$ cat config.mk
export PLATFORM = ihp-sg13g2
export DESIGN_NAME = fifo_traffic_gen_flat
export DESIGN_NICKNAME = d
export VERILOG_FILES = /design/src/rtl/fifo_traffic_gen_if.sv /design/src/rtl/fifo_traffic_gen.sv /design/src/flat_wrapper.sv
export SDC_FILE = /design/constraint.sdc
export NUM_CORES = 1
export LEC_CHECK = 0
export BUFFER_PORTS_ARGS = -buffer_cell sg13g2_buf_4
export CAP_MARGIN = 20
export CELL_PAD_IN_SITES_DETAIL_PLACEMENT = 1
export CELL_PAD_IN_SITES_GLOBAL_PLACEMENT = 1
export CORE_MARGIN = 22
export CORE_UTILIZATION = 38
export CTS_BUF_LIST = sg13g2_buf_4 sg13g2_buf_8
export CTS_CLUSTER_DIAMETER = 30
export CTS_CLUSTER_SIZE = 4
export DETAILED_ROUTE_END_ITERATION = 8
export PLACE_DENSITY_LB_ADDON = 0.1
export SLEW_MARGIN = 20
export SYNTH_ARGS = -nofsm -noshare
export SYNTH_HDL_FRONTEND = slang
export SYNTH_SLANG_ARGS = --single-unit
$ cat constraint.sdc
create_clock -name clk -period 1.1 [get_ports clk]
set_input_delay 0.055 -clock clk [delete_from_list [all_inputs] [get_ports clk]]
set_output_delay 0.055 -clock clk [all_outputs]
set_load 0.005 [all_outputs]
$ cat src/rtl/fifo_traffic_gen_if.sv
// Producer-side bus between the traffic generator and the FIFO block,
// plus the scoreboard start pulse and per-FIFO FSM state for debug.
interface fifo_traffic_gen_if #(
  parameter int NUM_REQS = 2,
  parameter int WIDTH    = 8,
  parameter int IDW      = 1,
  parameter int BLW      = 4
);
  logic                      en;
  logic [BLW-1:0]            burst_len;
  logic [BLW-1:0]            gap_len;
  logic [NUM_REQS-1:0]       full;
  logic [WIDTH-IDW-1:0]      mark_seq;
  logic [NUM_REQS-1:0]       push;
  logic [NUM_REQS*WIDTH-1:0] flat_data_out;
  logic                      start;
  logic [2*NUM_REQS-1:0]     state_dbg;

  // Handshake: push[i] is the valid strobe and ~full[i] is ready; a word on
  // slice i transfers only in a cycle where push[i] & ~full[i], and the
  // generator never raises push[i] while full[i] is high.
  modport master (
    input  en, burst_len, gap_len, full, mark_seq,
    output push, flat_data_out, start, state_dbg
  );

  modport slave (
    output en, burst_len, gap_len, full, mark_seq,
    input  push, flat_data_out, start, state_dbg
  );
endinterface

$ cat src/rtl/fifo_traffic_gen.sv
// Burst/gap traffic generator: one independent IDLE/BURST/GAP FSM per FIFO,
// pushing self-describing {fifo index, sequence number} words.
module fifo_traffic_gen #(
  parameter int NUM_REQS = 2,
  parameter int WIDTH    = 8,
  parameter int IDW      = 1,
  parameter int BLW      = 4,
  parameter int FIFO_SEL = 0
) (
  input  logic              clk,
  input  logic              rst,
  fifo_traffic_gen_if.master bus
);
  localparam int SEQW = WIDTH - IDW;

  typedef enum logic [1:0] {
    IDLE  = 2'd0,
    BURST = 2'd1,
    GAP   = 2'd2
  } state_e;

  logic [NUM_REQS-1:0]       push;
  logic [NUM_REQS-1:0]       mark_hit;
  logic [NUM_REQS*WIDTH-1:0] flat_data;
  logic [2*NUM_REQS-1:0]     state_flat;
  logic [BLW-1:0]            burst_load;
  logic                      start;
  logic                      marked_q;

  // A zero burst length still produces one word per burst.
  assign burst_load = (bus.burst_len == '0) ? BLW'(1) : bus.burst_len;

  for (genvar g = 0; g < NUM_REQS; g++) begin : g_fifo
    state_e          state_q;
    logic [SEQW-1:0] seq_q;
    logic [BLW-1:0]  beat_q;
    logic [BLW-1:0]  gap_q;

    assign push[g]                      = (state_q == BURST) & bus.en & ~bus.full[g];
    assign mark_hit[g]                  = (seq_q == bus.mark_seq);
    assign flat_data[g*WIDTH +: WIDTH]  = {IDW'(g), seq_q};
    assign state_flat[2*g +: 2]         = state_q;

    always_ff @(posedge clk or posedge rst) begin
      if (rst) begin
        state_q <= IDLE;
        seq_q   <= '0;
        beat_q  <= '0;
        gap_q   <= '0;
      end else begin
        case (state_q)
          IDLE: begin
            if (bus.en) begin
              state_q <= BURST;
              beat_q  <= burst_load;
            end
          end
          BURST: begin
            // Stalls (full or en low) hold seq and beat: the burst stretches.
            if (push[g]) begin
              seq_q <= seq_q + SEQW'(1);
              if (beat_q == BLW'(1)) begin
                if (bus.gap_len == '0) begin
                  beat_q <= burst_load;
                end else begin
                  state_q <= GAP;
                  gap_q   <= bus.gap_len;
                  beat_q  <= '0;
                end
              end else begin
                beat_q <= beat_q - BLW'(1);
              end
            end
          end
          GAP: begin
            if (bus.en) begin
              if (gap_q == BLW'(1)) begin
                state_q <= BURST;
                beat_q  <= burst_load;
              end else begin
                gap_q <= gap_q - BLW'(1);
              end
            end
          end
          default: state_q <= IDLE;
        endcase
      end
    end
  end

  // marked is sticky so start fires once per reset, even after sequence wrap.
  assign start = push[FIFO_SEL] & mark_hit[FIFO_SEL] & ~marked_q;

  always_ff @(posedge clk or posedge rst) begin
    if (rst) begin
      marked_q <= 1'b0;
    end else if (start) begin
      marked_q <= 1'b1;
    end
  end

  assign bus.push          = push;
  assign bus.flat_data_out = flat_data;
  assign bus.start         = start;
  assign bus.state_dbg     = state_flat;
endmodule

$ cat src/flat_wrapper.sv
// flat-port wrapper written by rule: the top's interface ports become plain ports
module fifo_traffic_gen_flat 
#(
  parameter int NUM_REQS = 2,
  parameter int WIDTH    = 8,
  parameter int IDW      = 1,
  parameter int BLW      = 4,
  parameter int FIFO_SEL = 0
)
  (clk, rst, bus_en, bus_burst_len, bus_gap_len, bus_full, bus_mark_seq, bus_push, bus_flat_data_out, bus_start, bus_state_dbg);
  fifo_traffic_gen_if #(.NUM_REQS(NUM_REQS), .WIDTH(WIDTH), .IDW(IDW), .BLW(BLW)) bus_i ();
  input  logic clk;
  input  logic rst;
  input wire logic [$bits(bus_i.en)-1:0] bus_en;
  input wire logic [$bits(bus_i.burst_len)-1:0] bus_burst_len;
  input wire logic [$bits(bus_i.gap_len)-1:0] bus_gap_len;
  input wire logic [$bits(bus_i.full)-1:0] bus_full;
  input wire logic [$bits(bus_i.mark_seq)-1:0] bus_mark_seq;
  output wire logic [$bits(bus_i.push)-1:0] bus_push;
  output wire logic [$bits(bus_i.flat_data_out)-1:0] bus_flat_data_out;
  output wire logic [$bits(bus_i.start)-1:0] bus_start;
  output wire logic [$bits(bus_i.state_dbg)-1:0] bus_state_dbg;
  assign bus_i.en = bus_en;
  assign bus_i.burst_len = bus_burst_len;
  assign bus_i.gap_len = bus_gap_len;
  assign bus_i.full = bus_full;
  assign bus_i.mark_seq = bus_mark_seq;
  assign bus_push = bus_i.push;
  assign bus_flat_data_out = bus_i.flat_data_out;
  assign bus_start = bus_i.start;
  assign bus_state_dbg = bus_i.state_dbg;
  fifo_traffic_gen #(.NUM_REQS(NUM_REQS), .WIDTH(WIDTH), .IDW(IDW), .BLW(BLW), .FIFO_SEL(FIFO_SEL)) u_core (.clk(clk), .rst(rst), .bus(bus_i));
endmodule
=== Yosys cells after proc, flatten, opt, wreduce, memory -nomap -nowiden ===
Index checks and enable logic that the tools add are counted.

* Flip-flop bits (word level): 35
* Input port bits: 20
* Output and inout port bits: 23
* Logic and storage cells: 99

* Add/subtract/negate cells: 6
* Equal/unequal tests: 23
* Muxes and demuxes: 36
* Bitwise operators: 9
* Reductions and logical operators: 16

{| class="wikitable"
|+ Operators with widths
! kind !! number
|-
| 4-bit two-way mux || 20
|-
| 4-bit case mux with 3 select lines || 2
|-
| 6-bit AND reduction || 4
|-
| 2-bit inequality test (second input constant) || 11
|-
| 2-bit two-way mux || 10
|-
| 4-bit by 1-bit equality test with 1-bit output (second input constant) || 4
|-
| 4-bit case mux with 2 select lines || 2
|-
| 4-bit by 1-bit subtractor with 4-bit output (second input constant) || 4
|-
| 7-bit by 1-bit adder with 7-bit output (second input constant) || 2
|-
| 2-bit case mux with 3 select lines || 2
|-
| 5-bit AND reduction || 2
|-
| 4-bit logical NOT || 2
|-
| 7-bit equality test || 1
|-
| 1-bit AND || 6
|-
| 2-bit by 1-bit inequality test with 1-bit output (second input constant) || 3
|-
| 3-bit nonzero test || 2
|-
| 2-bit by 1-bit equality test with 1-bit output (second input constant) || 2
|-
| 2-bit equality test (second input constant) || 2
|-
| 2-bit logical NOT || 2
|-
| 2-bit AND reduction || 2
|-
| 2-bit nonzero test || 2
|-
| 1-bit NOT || 3
|}

=== Logic depth before layout (Yosys ltp) ===
Gate-level depths: netlist (run 1).

* Depth in word-level cells: 6
* Mapped depth: 7
* Gate-level depth less buffers: 6

=== Worst setup path after synthesis (run 1) ===
No wires, ideal clock.

* Kind: register -> register
* Start point: register u_core.g_fifo[0].state_q[1]
* End point: register u_core.g_fifo[0].seq_q[6]
* Setup time: 0.123 ns
* Data arrival time: 0.960 ns
* Data required time: 0.977 ns
* Setup slack: 0.017 ns
* Stages on the path, launching flop included: 7
* Buffers on the path: 0
* Period minus slack after synthesis: 1.083 ns
* Cell sequence: dfrbpq_1 > nand2b_2 > or2_2 > inv_4 > and3_2 > nand4_1 > xnor2_1

* Word-level cells in the longest chain between the ends: 4

{| class="wikitable"
|+ Ends and longest elaborated chain
! element !! RTL line !! RTL
|-
| from (decl) || fifo_traffic_gen.sv:34 || <nowiki>state_e state_q;</nowiki>
|-
| from (signal assigned) || fifo_traffic_gen.sv:46 || <nowiki>state_q <= IDLE;</nowiki>
|-
| from (signal assigned) || fifo_traffic_gen.sv:54 || <nowiki>state_q <= BURST;</nowiki>
|-
| from (signal assigned) || fifo_traffic_gen.sv:66 || <nowiki>state_q <= GAP;</nowiki>
|-
| 2-bit by 1-bit equality test with 1-bit output || fifo_traffic_gen.sv:39 || <nowiki>assign push[g] = (state_q == BURST) & bus.en & ~bus.full[g];</nowiki>
|-
| 1-bit AND (2 in a row) || fifo_traffic_gen.sv:39 ||
|-
| net bus_push[0] || flat_wrapper.sv:19 || <nowiki>output wire logic [$bits(bus_i.push)-1:0] bus_push;</nowiki>
|-
| 2-bit AND reduction (no line) || n/a ||
|-
| to (signal assigned) || fifo_traffic_gen.sv:61 || <nowiki>seq_q <= seq_q + SEQW'(1);</nowiki>
|-
| to (decl) || fifo_traffic_gen.sv:35 || <nowiki>logic [SEQW-1:0] seq_q;</nowiki>
|}

The timed path passes the listed nets, and every way through them passes these cells.
A chain may end at the register's enable or synchronous reset.

=== Worst setup path after layout (run 1) ===
* Start point: register u_core.g_fifo[0].state_q[1]
* End point: register u_core.marked_q

* Word-level cells in the longest chain between the ends: 5

{| class="wikitable"
|+ Ends and longest elaborated chain
! element !! RTL line !! RTL
|-
| 2-bit by 1-bit equality test with 1-bit output || fifo_traffic_gen.sv:39 ||
|-
| 1-bit AND (2 in a row) || fifo_traffic_gen.sv:39 ||
|-
| 1-bit AND (2 in a row) || fifo_traffic_gen.sv:92 || <nowiki>assign start = push[FIFO_SEL] & mark_hit[FIFO_SEL] & ~marked_q;</nowiki>
|-
| to (signal assigned) || fifo_traffic_gen.sv:96 || <nowiki>marked_q <= 1'b0;</nowiki>
|-
| to (signal assigned) || fifo_traffic_gen.sv:98 || <nowiki>marked_q <= 1'b1;</nowiki>
|-
| to (decl) || fifo_traffic_gen.sv:28 || <nowiki>logic marked_q;</nowiki>
|}

Every way passes these cells.

==> key figures, run 1 <==
Critical path
  – Most common cell on crit path: buf_1
  – Crit path from: u_core.g_fifo[0].state_q[1]
  – Cell Chain, Critical Path: nand2b_2 > or2_2 > inv_4 > nand4_1 > nor3_2 > buf_1 > buf_1 > buf_1 > or2_1
  – WP data arrival: between 1000 and 1500 ps
  – Critical path data required time: between 1000 and 1500 ps
  – RR Startpoint: u_core.g_fifo[0].state_q[1]
  – Worst Path Max Fanout: 2
  – Crit-path slowest cell: dfrbpq_2
  – Setup crit end kind: register
  – Crit path launch type: register
  – Max incr delay on CP: 190 ps
  – Reg2reg setup slack: -50 ps
  – WS Path Type: register to register

Timing
  – Final setup vio count: 2
  – Period utilisation layout: 104.9%
  – Relative slew slack: approximately nine tenths
  – Final Hold Viols: 0
  – Slew @ Worst Pin: about 250 ps
  – RSZ-0062 raised after global routing: yes
  – Fin crit period: approximately 1200 ps
  – Final Max Tran Viols: 0
  – Peak Freq: around 870 MHz
  – Max-fanout violation count: 0
  – PnR worst setup slack: -54.41 ps
  – Setup Skew: 7.781 ps

Yosys
  – XOR/XNOR Fraction of Synth Area: 8.542%
  – Synth top area share: slightly below 50%
  – Largest family of logic cells by synthesized area: simple AND/OR/NAND/NOR gates
  – Unique masters post-synth: 32
  – Synth Register Bits: 35
  – Mapped cell area: 3569 sq um
  – Sequential cell area fraction in the yosys report: 48.05%
  – Synth area leaders: dfrbpq_1, o21ai_1, xnor2_1, a21oi_1, nand2_1
  – Synth Flop Type: dfrbpq_1
  – Simple-Gate Fraction of Synth Area: about a fifth
  – Syn Nets: roughly 240
  – Compound-gate portion of the synthesized area: 19.06%
  – Synth Warn #: 1
  – Mux contribution to synthesized area: 0%
  – Synth area leader: dfrbpq_1
  – Synth Instances: 223
  – Avg Inst Size Synth: around 16 sq um

Die
  – Chip Height: 140.9 um
  – Die Wd: roughly 140 um
  – Initial core utilization: 39.14%
  – Core ar.: a little over 9000 sq um
  – IO Pins: 43
  – Std cell rows: 25
  – Tap cells: 0
  – Die area: just under 20000 sq um

Finish
  – Area of the multi-input gates: between 1500 and 2000 sq um
  – Antenna cells: 0
  – NumNets Final: 335
  – Growth of design area from synthesis to finish: 31.57%
  – Most common cell after layout, fill and taps aside: buf_4
  – Post-route insts no fill: roughly 320
  – Flip-flop and latch area: 1725 sq um
  – Commonest non-fill, non-tap cells in the layout: buf_4, o21ai_1, buf_1
  – Util after Layout: roughly 52%
  – Share of cells above drive strength 1: approximately 25%
  – FILL cells: 650

Run
  – Max_cap viols: 0

Run status
  – Violated checks: setup timing
  – Outcome: complete, but fails checks

Placement
  – Placement Setup Slack: between 30 and 40 ps
  – Final HPWL DP: around 5900 um
  – Gp weighted congestion: 0.4981
  – Placed insts: approximately 290
  – Buffers on Ports: 40

Worst hold path
  – Hold Startpoint: bus_en
  – Tightest Hold Check Type: input port to register

Power
  – Sw Ratio: 28.36%
  – Logic pwr share: 33.0%
  – Psw: 1440 uW
  – Peak VDD IR: around 7600 uV
  – Leakage power: roughly 0.27 uW
  – Pwr dens: around 1100 nW/um^2
  – Register share of total power: a little over half
  – Int Power: ~3600 uW
  – Clock power share: between 10% and 20%

CTS
  – Worst skew pair latency: about 220 ps
  – CTS Sinks: 35
  – Clk buf depth: 2
  – Clk root buf: buf_4
  – CTS H-Tree Depth: 3
  – Hold buffer count at CTS: 0
  – Clk slew on worst S/H paths: around 50 ps
  – CTS buffer count: 9
  – CTS tree: done

Global routing
  – First-pass GRT wire length: ~12000 um
  – Initial antenna violation count: 0
  – Largest net degree at the start of global routing: 9
  – Vias in the first global route: roughly 2000
  – Gr usage total: roughly 5.6%
  – Total gr overflow: 0

Route
  – Drt pass-1 iters: 4
  – Wire per inst: about 25 um
  – DRT Wirelength: roughly 7900 um
  – Number of routed nets with antenna violations: 0
  – Top Metal Used: Metal4
  – Initial DRC count: 108
  – WL Metal2: between 4000 and 5000 um
  – Via count of the routed design: about 1800
  – Avg Vias per Cell: approximately 5.8
  – Residual DRC: 0
  – Metal4 wire length: approximately 50 um
  – Metal3 wire length: 3550 um
==> timing repair <==
| action | in CTS | in global routing |
|---|---|---|
| resized for setup | 5 | 12 |
| endpoints found under the setup margin | 1 | 23 |
| pin swaps | 5 | 8 |
| setup buffers | 9 | 10 |
==> logic make-up (layout without fill, tap and decap cells) <==
kind of cell / Yosys count / count (layout)
AOI/OAI and AO/OA: 70 / 70
and+or+nand+nor: 76 / 76
xor gates and xnor gates: 21 / 21
buffers and inverters: 19 / 114
other: 2 / 2
DFF: 35 / 35
==> final timing paths <==
check	end	depth (start not counted)
setup / recovery	u_core.marked_q	9
hold / removal	u_core.g_fifo[1].state_q[0]	3
setup reg to reg	u_core.marked_q	9
hold reg to reg	u_core.g_fifo[1].seq_q[6]	1
max in group asynchronous	u_core.g_fifo[0].gap_q[1]	4
min in group asynchronous	u_core.g_fifo[1].seq_q[3]	2
==> metrics by stage <==
step	setup TNS (ps)	total power (uW)	cell area, sq um	hold WS, ps
after global placement	0	4337	4342	273.7
after floorplan	0	3608	3569	194.6
final	-108.2	5078	4696	51.42
after global routing	-526.6	5410	4696	43.02
after CTS	-45.09	5057	4589	41.22
after detailed placement	0	4361	4342	277.0
==> power by group through the flow <==
stage,Combinational [uW],Clock (uW),Sequential [uW]
global placement,1560,0,2780
floorplan,822,0,2790
detailed placement,1580,0,2790
CTS,1650,652,2760
global route,1880,708,2820
finish,1680,626,2770
==> state kept, by name, indices dropped and copies added, names as in the netlist <==
name and cells:
u_core.g_fifo.beat_q 8, u_core.g_fifo.gap_q 8, u_core.g_fifo.seq_q 14, u_core.g_fifo.state_q 4, u_core.marked_q 1
==> critical path, delay by kind of cell, from the launching register on <==
family        cells  cell delay (ps)
flops             1              190
simple gates      5              600
buf+inv           4              260
==> Yosys cell counts, types with 7 or more instances <==
master and count:
a21o_1 7, a21oi_1 12, a22oi_1 8, dfrbpq_1 35, inv_1 10, nand2_1 14
nand3_1 9, nor2_1 12, nor3_1 7, o21ai_1 42, xnor2_1 14, xor2_1 7
==> cell type report <==
cell class	instances	share of cell area, %
timing repair buffer	89	21.21
clock buffer	9	2.782
tie	2	0.3091
multi-input combinational	167	36.98
inverter	11	1.391
sequential	35	36.75
clock inverter	5	0.5796
==> metal layers <==
layer | vias to the layer above | GRT usage, %
Metal5 | - | 0
Metal4 | 0 | 0
Metal3 | 13 | 8.923
Metal2 | 828 | 14.08
Metal1 | 995 | -
No activity file was read; power rests on OpenSTA's default activity.
==> inputs of run 2 (changes only) <==
--- a/config.mk
+++ b/config.mk
@@ -15,7 +15,9 @@
 export CTS_CLUSTER_DIAMETER = 30
 export CTS_CLUSTER_SIZE = 4
 export DETAILED_ROUTE_END_ITERATION = 8
+export GPL_ROUTABILITY_DRIVEN = 0
 export PLACE_DENSITY_LB_ADDON = 0.1
+export RECOVER_POWER = 25
 export SLEW_MARGIN = 20
 export SYNTH_ARGS = -nofsm -noshare
 export SYNTH_HDL_FRONTEND = slang
==> constraint.sdc (replaced) <==
create_clock -name clk -period 1.1 [get_ports clk]
set_input_delay 0.055 -clock clk [delete_from_list [all_inputs] [get_ports clk]]
set_output_delay 0.055 -clock clk [all_outputs]
set_load 0.05 [all_outputs]
==> key figures, run 2 (synthesis results as in run 1) <==
Timing
  – Final setup vio count: 2
  – Period utilisation layout: 109.9%
  – Relative slew slack: between 90% and 100%
  – RSZ-0062 raised after global routing: yes
  – Setup Skew: about 7.0 ps
  – Slew @ Worst Pin: between 200 and 250 ps
  – Setup TNS: -150.5 ps
  – Peak Freq: approximately 830 MHz
  – Fin crit period: 1209 ps
  – Final Max Tran Viols: 0
  – Final Hold Viols: 0
  – Hold WS: approximately 57 ps
  – Max-fanout violation count: 0
  – PnR worst setup slack: -108.6 ps

Finish
  – Antenna cells: 0
  – Post-Layout Inst Area: between 4000 and 5000 sq um
  – Post-route insts no fill: 318
  – Growth of design area from synthesis to finish: 32.69%
  – Biggest regs: u_core.g_fifo.seq_q x14, u_core.g_fifo.beat_q x8, u_core.g_fifo.gap_q x8
  – Largest reg by FF count: u_core.g_fifo.seq_q
  – FILL cells: between 600 and 700
  – Most common cell after layout, fill and taps aside: buf_4
  – Share of cells above drive strength 1: 27.04%
  – Max reg flops: 14
  – Commonest non-fill, non-tap cells in the layout: buf_4, o21ai_1, buf_1
  – NumNets Final: roughly 330

CTS
  – CTS buffer count: 9
  – CTS Sinks: 35
  – CTS tree: done
  – Clk root buf: buf_4
  – Clk buf depth: 2
  – Clk slew on worst S/H paths: about 40 ps
  – CTS H-Tree Depth: 3
  – Worst skew pair latency: ~230 ps

Power
  – Int Power: approximately 3600 uW
  – Logic pwr share: 38.1%
  – Register share of total power: ~50%
  – Clock power share: a little under an eighth
  – Psw: about 1900 uW
  – Sw Ratio: roughly 34%
  – Leakage power: around 0.27 uW
  – Pwr dens: 1164 nW/um^2
  – Peak VDD IR: around 13000 uV

Route
  – Number of routed nets with antenna violations: 0
  – Via count of the routed design: 1842
  – Initial DRC count: slightly above 80
  – DRT Wirelength: between 8000 and 9000 um
  – Avg Vias per Cell: a little under 6
  – Residual DRC: 0
  – Wire per inst: between 20 and 30 um
  – Drt pass-1 iters: 4

Die
  – Tap cells: 0
  – Initial core utilization: about two fifths
  – IO Pins: 43
  – Core ar.: around 9100 sq um
  – Std cell rows: 25
  – Chip Height: roughly 140 um
  – Die area: between 15000 and 20000 sq um
  – Die Wd: about 140 um

Global routing
  – Total gr overflow: 0
  – First-pass GRT wire length: between 10000 and 15000 um
  – Initial antenna violation count: 0
  – Vias in the first global route: ~2000
  – Largest net degree at the start of global routing: 9
  – Gr usage total: around 5.8%

Run status
  – Violated checks: setup timing
  – Outcome: complete, but fails checks

Critical path
  – Worst reg2reg path depth: 7
  – Critical path data required time: 1040 ps
  – Crit path launch type: register
  – RR Startpoint: u_core.g_fifo[0].seq_q[4]
  – Reg2reg setup slack: -40 ps
  – WP depth: 5
  – Worst Path Max Fanout: 2
  – Bufs and invs on worst path: 1
  – Setup crit end: bus_start
  – Reg2reg end: u_core.marked_q
  – CP top delay family: simple AND/OR/NAND/NOR gates
  – Max incr delay on CP: around 190 ps
  – Cell Chain, Critical Path: xor2_1 > nor4_2 > nand4_1 > nor3_2 > buf_8
  – WS Path Type: register to output port
  – Crit path from: u_core.g_fifo[0].seq_q[4]
  – Setup crit end kind: output port
  – Crit-path slowest cell: dfrbpq_2
  – WP data arrival: 1150 ps

Worst hold path
  – Tightest Hold Check Type: input port to register

Placement
  – Buffers on Ports: 40
  – Placed insts: between 200 and 300
  – Final HPWL DP: around 6100 um
  – Placed Area: between 4000 and 5000 sq um

Run
  – Max_cap viols: 0
[run 2: layout make-up]
cell class                 count  area (sq um)  area share [%]
tie                            2         14.52          0.3065
timing repair buffer          87         996.1           21.03
sequential                    35          1725           36.44
inverter                      11         78.02           1.648
multi-input combinational    167          1753           37.01
clock buffer                   9         130.6           2.759
clock inverter                 7         38.10          0.8046
[run 2: repair_timing]
action	in CTS	in global routing
hold buffers	0	0
gates resized for setup	2	12
setup buffers	7	6
setup endpoints to repair	1	17
pin swaps	5	5
[run 2: worst min path at each step]
stage | start | to | slack [ps] | cells after the start
after floorplan | bus_burst_len[2] | u_core.g_fifo[1].beat_q[2] | 190 | 2
after global placement | u_core.g_fifo[1].seq_q[6] | u_core.g_fifo[1].seq_q[6] | 270 | 1
after detailed placement | bus_burst_len[2] | u_core.g_fifo[1].beat_q[2] | 290 | 3
after CTS | bus_burst_len[2] | u_core.g_fifo[1].beat_q[2] | 50 | 3
after global routing | bus_burst_len[2] | u_core.g_fifo[1].beat_q[2] | 50 | 3
final | bus_burst_len[2] | u_core.g_fifo[1].beat_q[2] | 60 | 3
[run 2: power groups by stage]
stage / Combinational (uW) / Clock (uW) / Sequential, uW
floorplan: 870 / 0 / 3170
global placement: 1990 / 0 / 2790
detailed placement: 2010 / 0 / 2800
CTS: 2070 / 673 / 2770
global route: 2280 / 727 / 2820
finish: 2100 / 645 / 2770
[run 2: per-stage QoR]
stage / util, % / total power (uW) / worst slack [ps]
floorplan: - / 4042 / -270.8
global placement: 48.54 / 4773 / 53.73
detailed placement: 48.54 / 4816 / 18.15
CTS: 51.16 / 5509 / -103.5
global route: 51.94 / 5833 / -191.0
finish: 51.94 / 5514 / -108.6
[run 2: worst min-delay path: stages]
cell,delay [ps]
buf_4,60
a22oi_1,70
o21ai_1,60
[run 2: metal layers]
layer   global-route usage (%)  up-vias  part of all wire, %  wire (um)
Metal4                       0        0                 0.73         59
Metal3                   9.013       13                   44       3582
Metal1                       -      991                    -          -
Metal5                       0        -                    0          0
Metal2                   14.86      838                   55       4430
==> inputs of run 3 (changes only) <==
--- a/config.mk
+++ b/config.mk
@@ -7,16 +7,13 @@
 export LEC_CHECK = 0
 export BUFFER_PORTS_ARGS = -buffer_cell sg13g2_buf_4
 export CAP_MARGIN = 20
-export CELL_PAD_IN_SITES_DETAIL_PLACEMENT = 1
-export CELL_PAD_IN_SITES_GLOBAL_PLACEMENT = 1
 export CORE_MARGIN = 22
 export CORE_UTILIZATION = 38
 export CTS_BUF_LIST = sg13g2_buf_4 sg13g2_buf_8
-export CTS_CLUSTER_DIAMETER = 30
+export CTS_CLUSTER_DIAMETER = 100
 export CTS_CLUSTER_SIZE = 4
 export DETAILED_ROUTE_END_ITERATION = 8
 export GPL_ROUTABILITY_DRIVEN = 0
-export PLACE_DENSITY_LB_ADDON = 0.1
 export RECOVER_POWER = 25
 export SLEW_MARGIN = 20
 export SYNTH_ARGS = -nofsm -noshare
==> key figures, run 3 (synthesis results as in run 1) <==
Run status
  – Outcome: complete, but fails checks
  – Violated checks: setup timing

Route
  – Metal3 wire length: 3249 um
  – WL Metal2: 3623 um
  – Residual DRC: 0
  – Via count of the routed design: ~1800
  – Number of routed nets with antenna violations: 0
  – Initial DRC count: a little under 90
  – DRT Wirelength: about 7000 um
  – Drt pass-1 iters: 4
  – Metal4 wire length: ~120 um
  – Wire per inst: 22.11 um
  – Avg Vias per Cell: ~5.6

CTS
  – CTS Sinks: 35
  – CTS buffer count: 9
  – Clk buf depth: 2
  – Clk root buf: buf_4
  – Hold buffer count at CTS: 0
  – CTS tree: done
  – Worst skew pair latency: ~220 ps
  – CTS H-Tree Depth: 3
  – Clk slew on worst S/H paths: 40 ps

Die
  – Std cell rows: 25
  – Die area: 19860 sq um
  – Initial core utilization: 39.14%
  – Tap cells: 0
  – IO Pins: 43
  – Core ar.: between 9000 and 10000 sq um
  – Die Wd: between 100 and 150 um
  – Chip Height: about 140 um

Global routing
  – Largest net degree at the start of global routing: 9
  – Vias in the first global route: between 1500 and 2000
  – Initial antenna violation count: 0
  – Gr usage total: under 10%
  – First-pass GRT wire length: 11020 um
  – Total gr overflow: 0

Power
  – Leakage power: 0.3023 uW
  – Register share of total power: between 50% and 60%
  – Psw: approximately 1800 uW
  – Logic pwr share: about 38%
  – Clock power share: a little under an eighth
  – Pwr dens: 1157 nW/um^2
  – Sw Ratio: approximately a third
  – Peak VDD IR: around 8700 uV
  – Int Power: 3632 uW

Timing
  – Fin crit period: between 1000 and 1500 ps
  – PnR worst setup slack: -61.88 ps
  – Max-fanout violation count: 0
  – Final Max Tran Viols: 0
  – Final Hold Viols: 0
  – RSZ-0062 raised after global routing: yes
  – Slew @ Worst Pin: roughly 220 ps
  – Final setup vio count: 4
  – Relative slew slack: between 90% and 100%
  – Setup Skew: between 3 and 4 ps
  – Peak Freq: roughly 860 MHz
  – Period utilisation layout: 105.6%

Finish
  – Growth of design area from synthesis to finish: 31.01%
  – Commonest non-fill, non-tap cells in the layout: buf_4, o21ai_1, buf_1
  – FILL cells: about 550
  – Most common cell after layout, fill and taps aside: buf_4
  – Area of the multi-input gates: between 1500 and 2000 sq um
  – Flip-flop and latch area: 1724 sq um
  – Biggest regs: u_core.g_fifo.seq_q x14, u_core.g_fifo.beat_q x8, u_core.g_fifo.gap_q x8
  – Largest reg by FF count: u_core.g_fifo.seq_q
  – Share of cells above drive strength 1: 23.42%
  – NumNets Final: about 330
  – Util after Layout: 51.28%
  – Max reg flops: 14
  – Antenna cells: 0

Critical path
  – RR Startpoint: u_core.g_fifo[0].state_q[1]
  – Reg2reg end: u_core.g_fifo[0].seq_q[3]
  – Setup crit end kind: register
  – Worst reg2reg path depth: 9
  – WP data arrival: between 1000 and 1500 ps
  – WS Path Type: register to register
  – Crit path launch type: register
  – Reg2reg setup slack: -60 ps
  – Critical path data required time: roughly 1200 ps
  – Worst Path Max Fanout: 5

Worst hold path
  – Hold path cells: 3
  – Tightest Hold Check Type: input port to register
  – Hold Startpoint: bus_burst_len[2]
  – WHS Endpoint: u_core.g_fifo[0].beat_q[2]

Run
  – Max_cap viols: 0

Placement
  – Buffers on Ports: 40
  – Placement Setup Slack: about 22 ps
  – Final HPWL DP: roughly 5500 um
[run 3: changes by cell type in the layout (fill, tap and decap cells not counted), sizes merged]
cell,previous run,this run
buf,95,93
[run 3: critical path, stage by stage (launching register included)]
cell and delay, ps:
dfrbpq_2 180, nand2b_2 100, or2_2 170, inv_8 30, buf_1 80, buf_8 80
and3_2 170, buf_1 90, nand2_2 60, xnor2_1 90
[run 3: worst max path at each step]
stage,from,to,slack [ps],cells past startpoint
after global placement,u_core.g_fifo[0].seq_q[4],u_core.marked_q,50,5
after detailed placement,u_core.g_fifo[0].state_q[1],u_core.g_fifo[0].seq_q[6],20,6
final,u_core.g_fifo[0].state_q[1],u_core.g_fifo[0].seq_q[3],-60,9
after global routing,u_core.g_fifo[0].state_q[1],bus_start,-150,6
after CTS,u_core.g_fifo[0].state_q[1],bus_start,-90,6
after floorplan,u_core.g_fifo[0].state_q[1],u_core.marked_q,-270,6
[run 3: stage by stage]
step           setup TNS [ps]  hold WS [ps]  cell area, sq um  std cells  power, uW
3_3_place_gp                0         274.6              4396        291       4752
5_1_grt                -617.0         52.77              4676        316       5730
2_1_floorplan          -537.7         194.6              3623        223       4042
6_report               -205.1         62.96              4676        316       5411
3_5_place_dp                0         284.1              4396        291       4782
4_1_cts                -106.4         51.26              4621        312       5441
[run 3: layout make-up]
| class | instances | share of cell area, % |
|---|---|---|
| multi-input cells | 167 | 37.17 |
| inverters | 11 | 1.669 |
| clock buffers | 9 | 2.794 |
| clock inverters | 7 | 0.8149 |
| flip-flops and latches | 35 | 36.86 |
| repair buffers | 85 | 20.37 |
| tie cells | 2 | 0.3104 |
[run 3: power by group through the flow]
stage	registers, uW	logic [uW]	clock network, uW
after CTS	2760	2040	642
after floorplan	3170	870	0
after global routing	2810	2230	696
final	2750	2040	620
after detailed placement	2780	2000	0
after global placement	2770	1980	0
[run 3: what timing repair did]
action	in CTS	in global routing
cloned	0	0
resized for setup	2	5
endpoints found under the setup margin	1	12
pin swaps	4	3
setup buffers	5	4
[run 3: metal layers]
metal / up-vias / share of wire (%) / global-route usage [%]
Metal3: 18 / 47 / 8.351
Metal5: - / 0 / 0
Metal2: 752 / 52 / 12.23
Metal1: 989 / - / -
Metal4: 0 / 1.6 / 0.1662
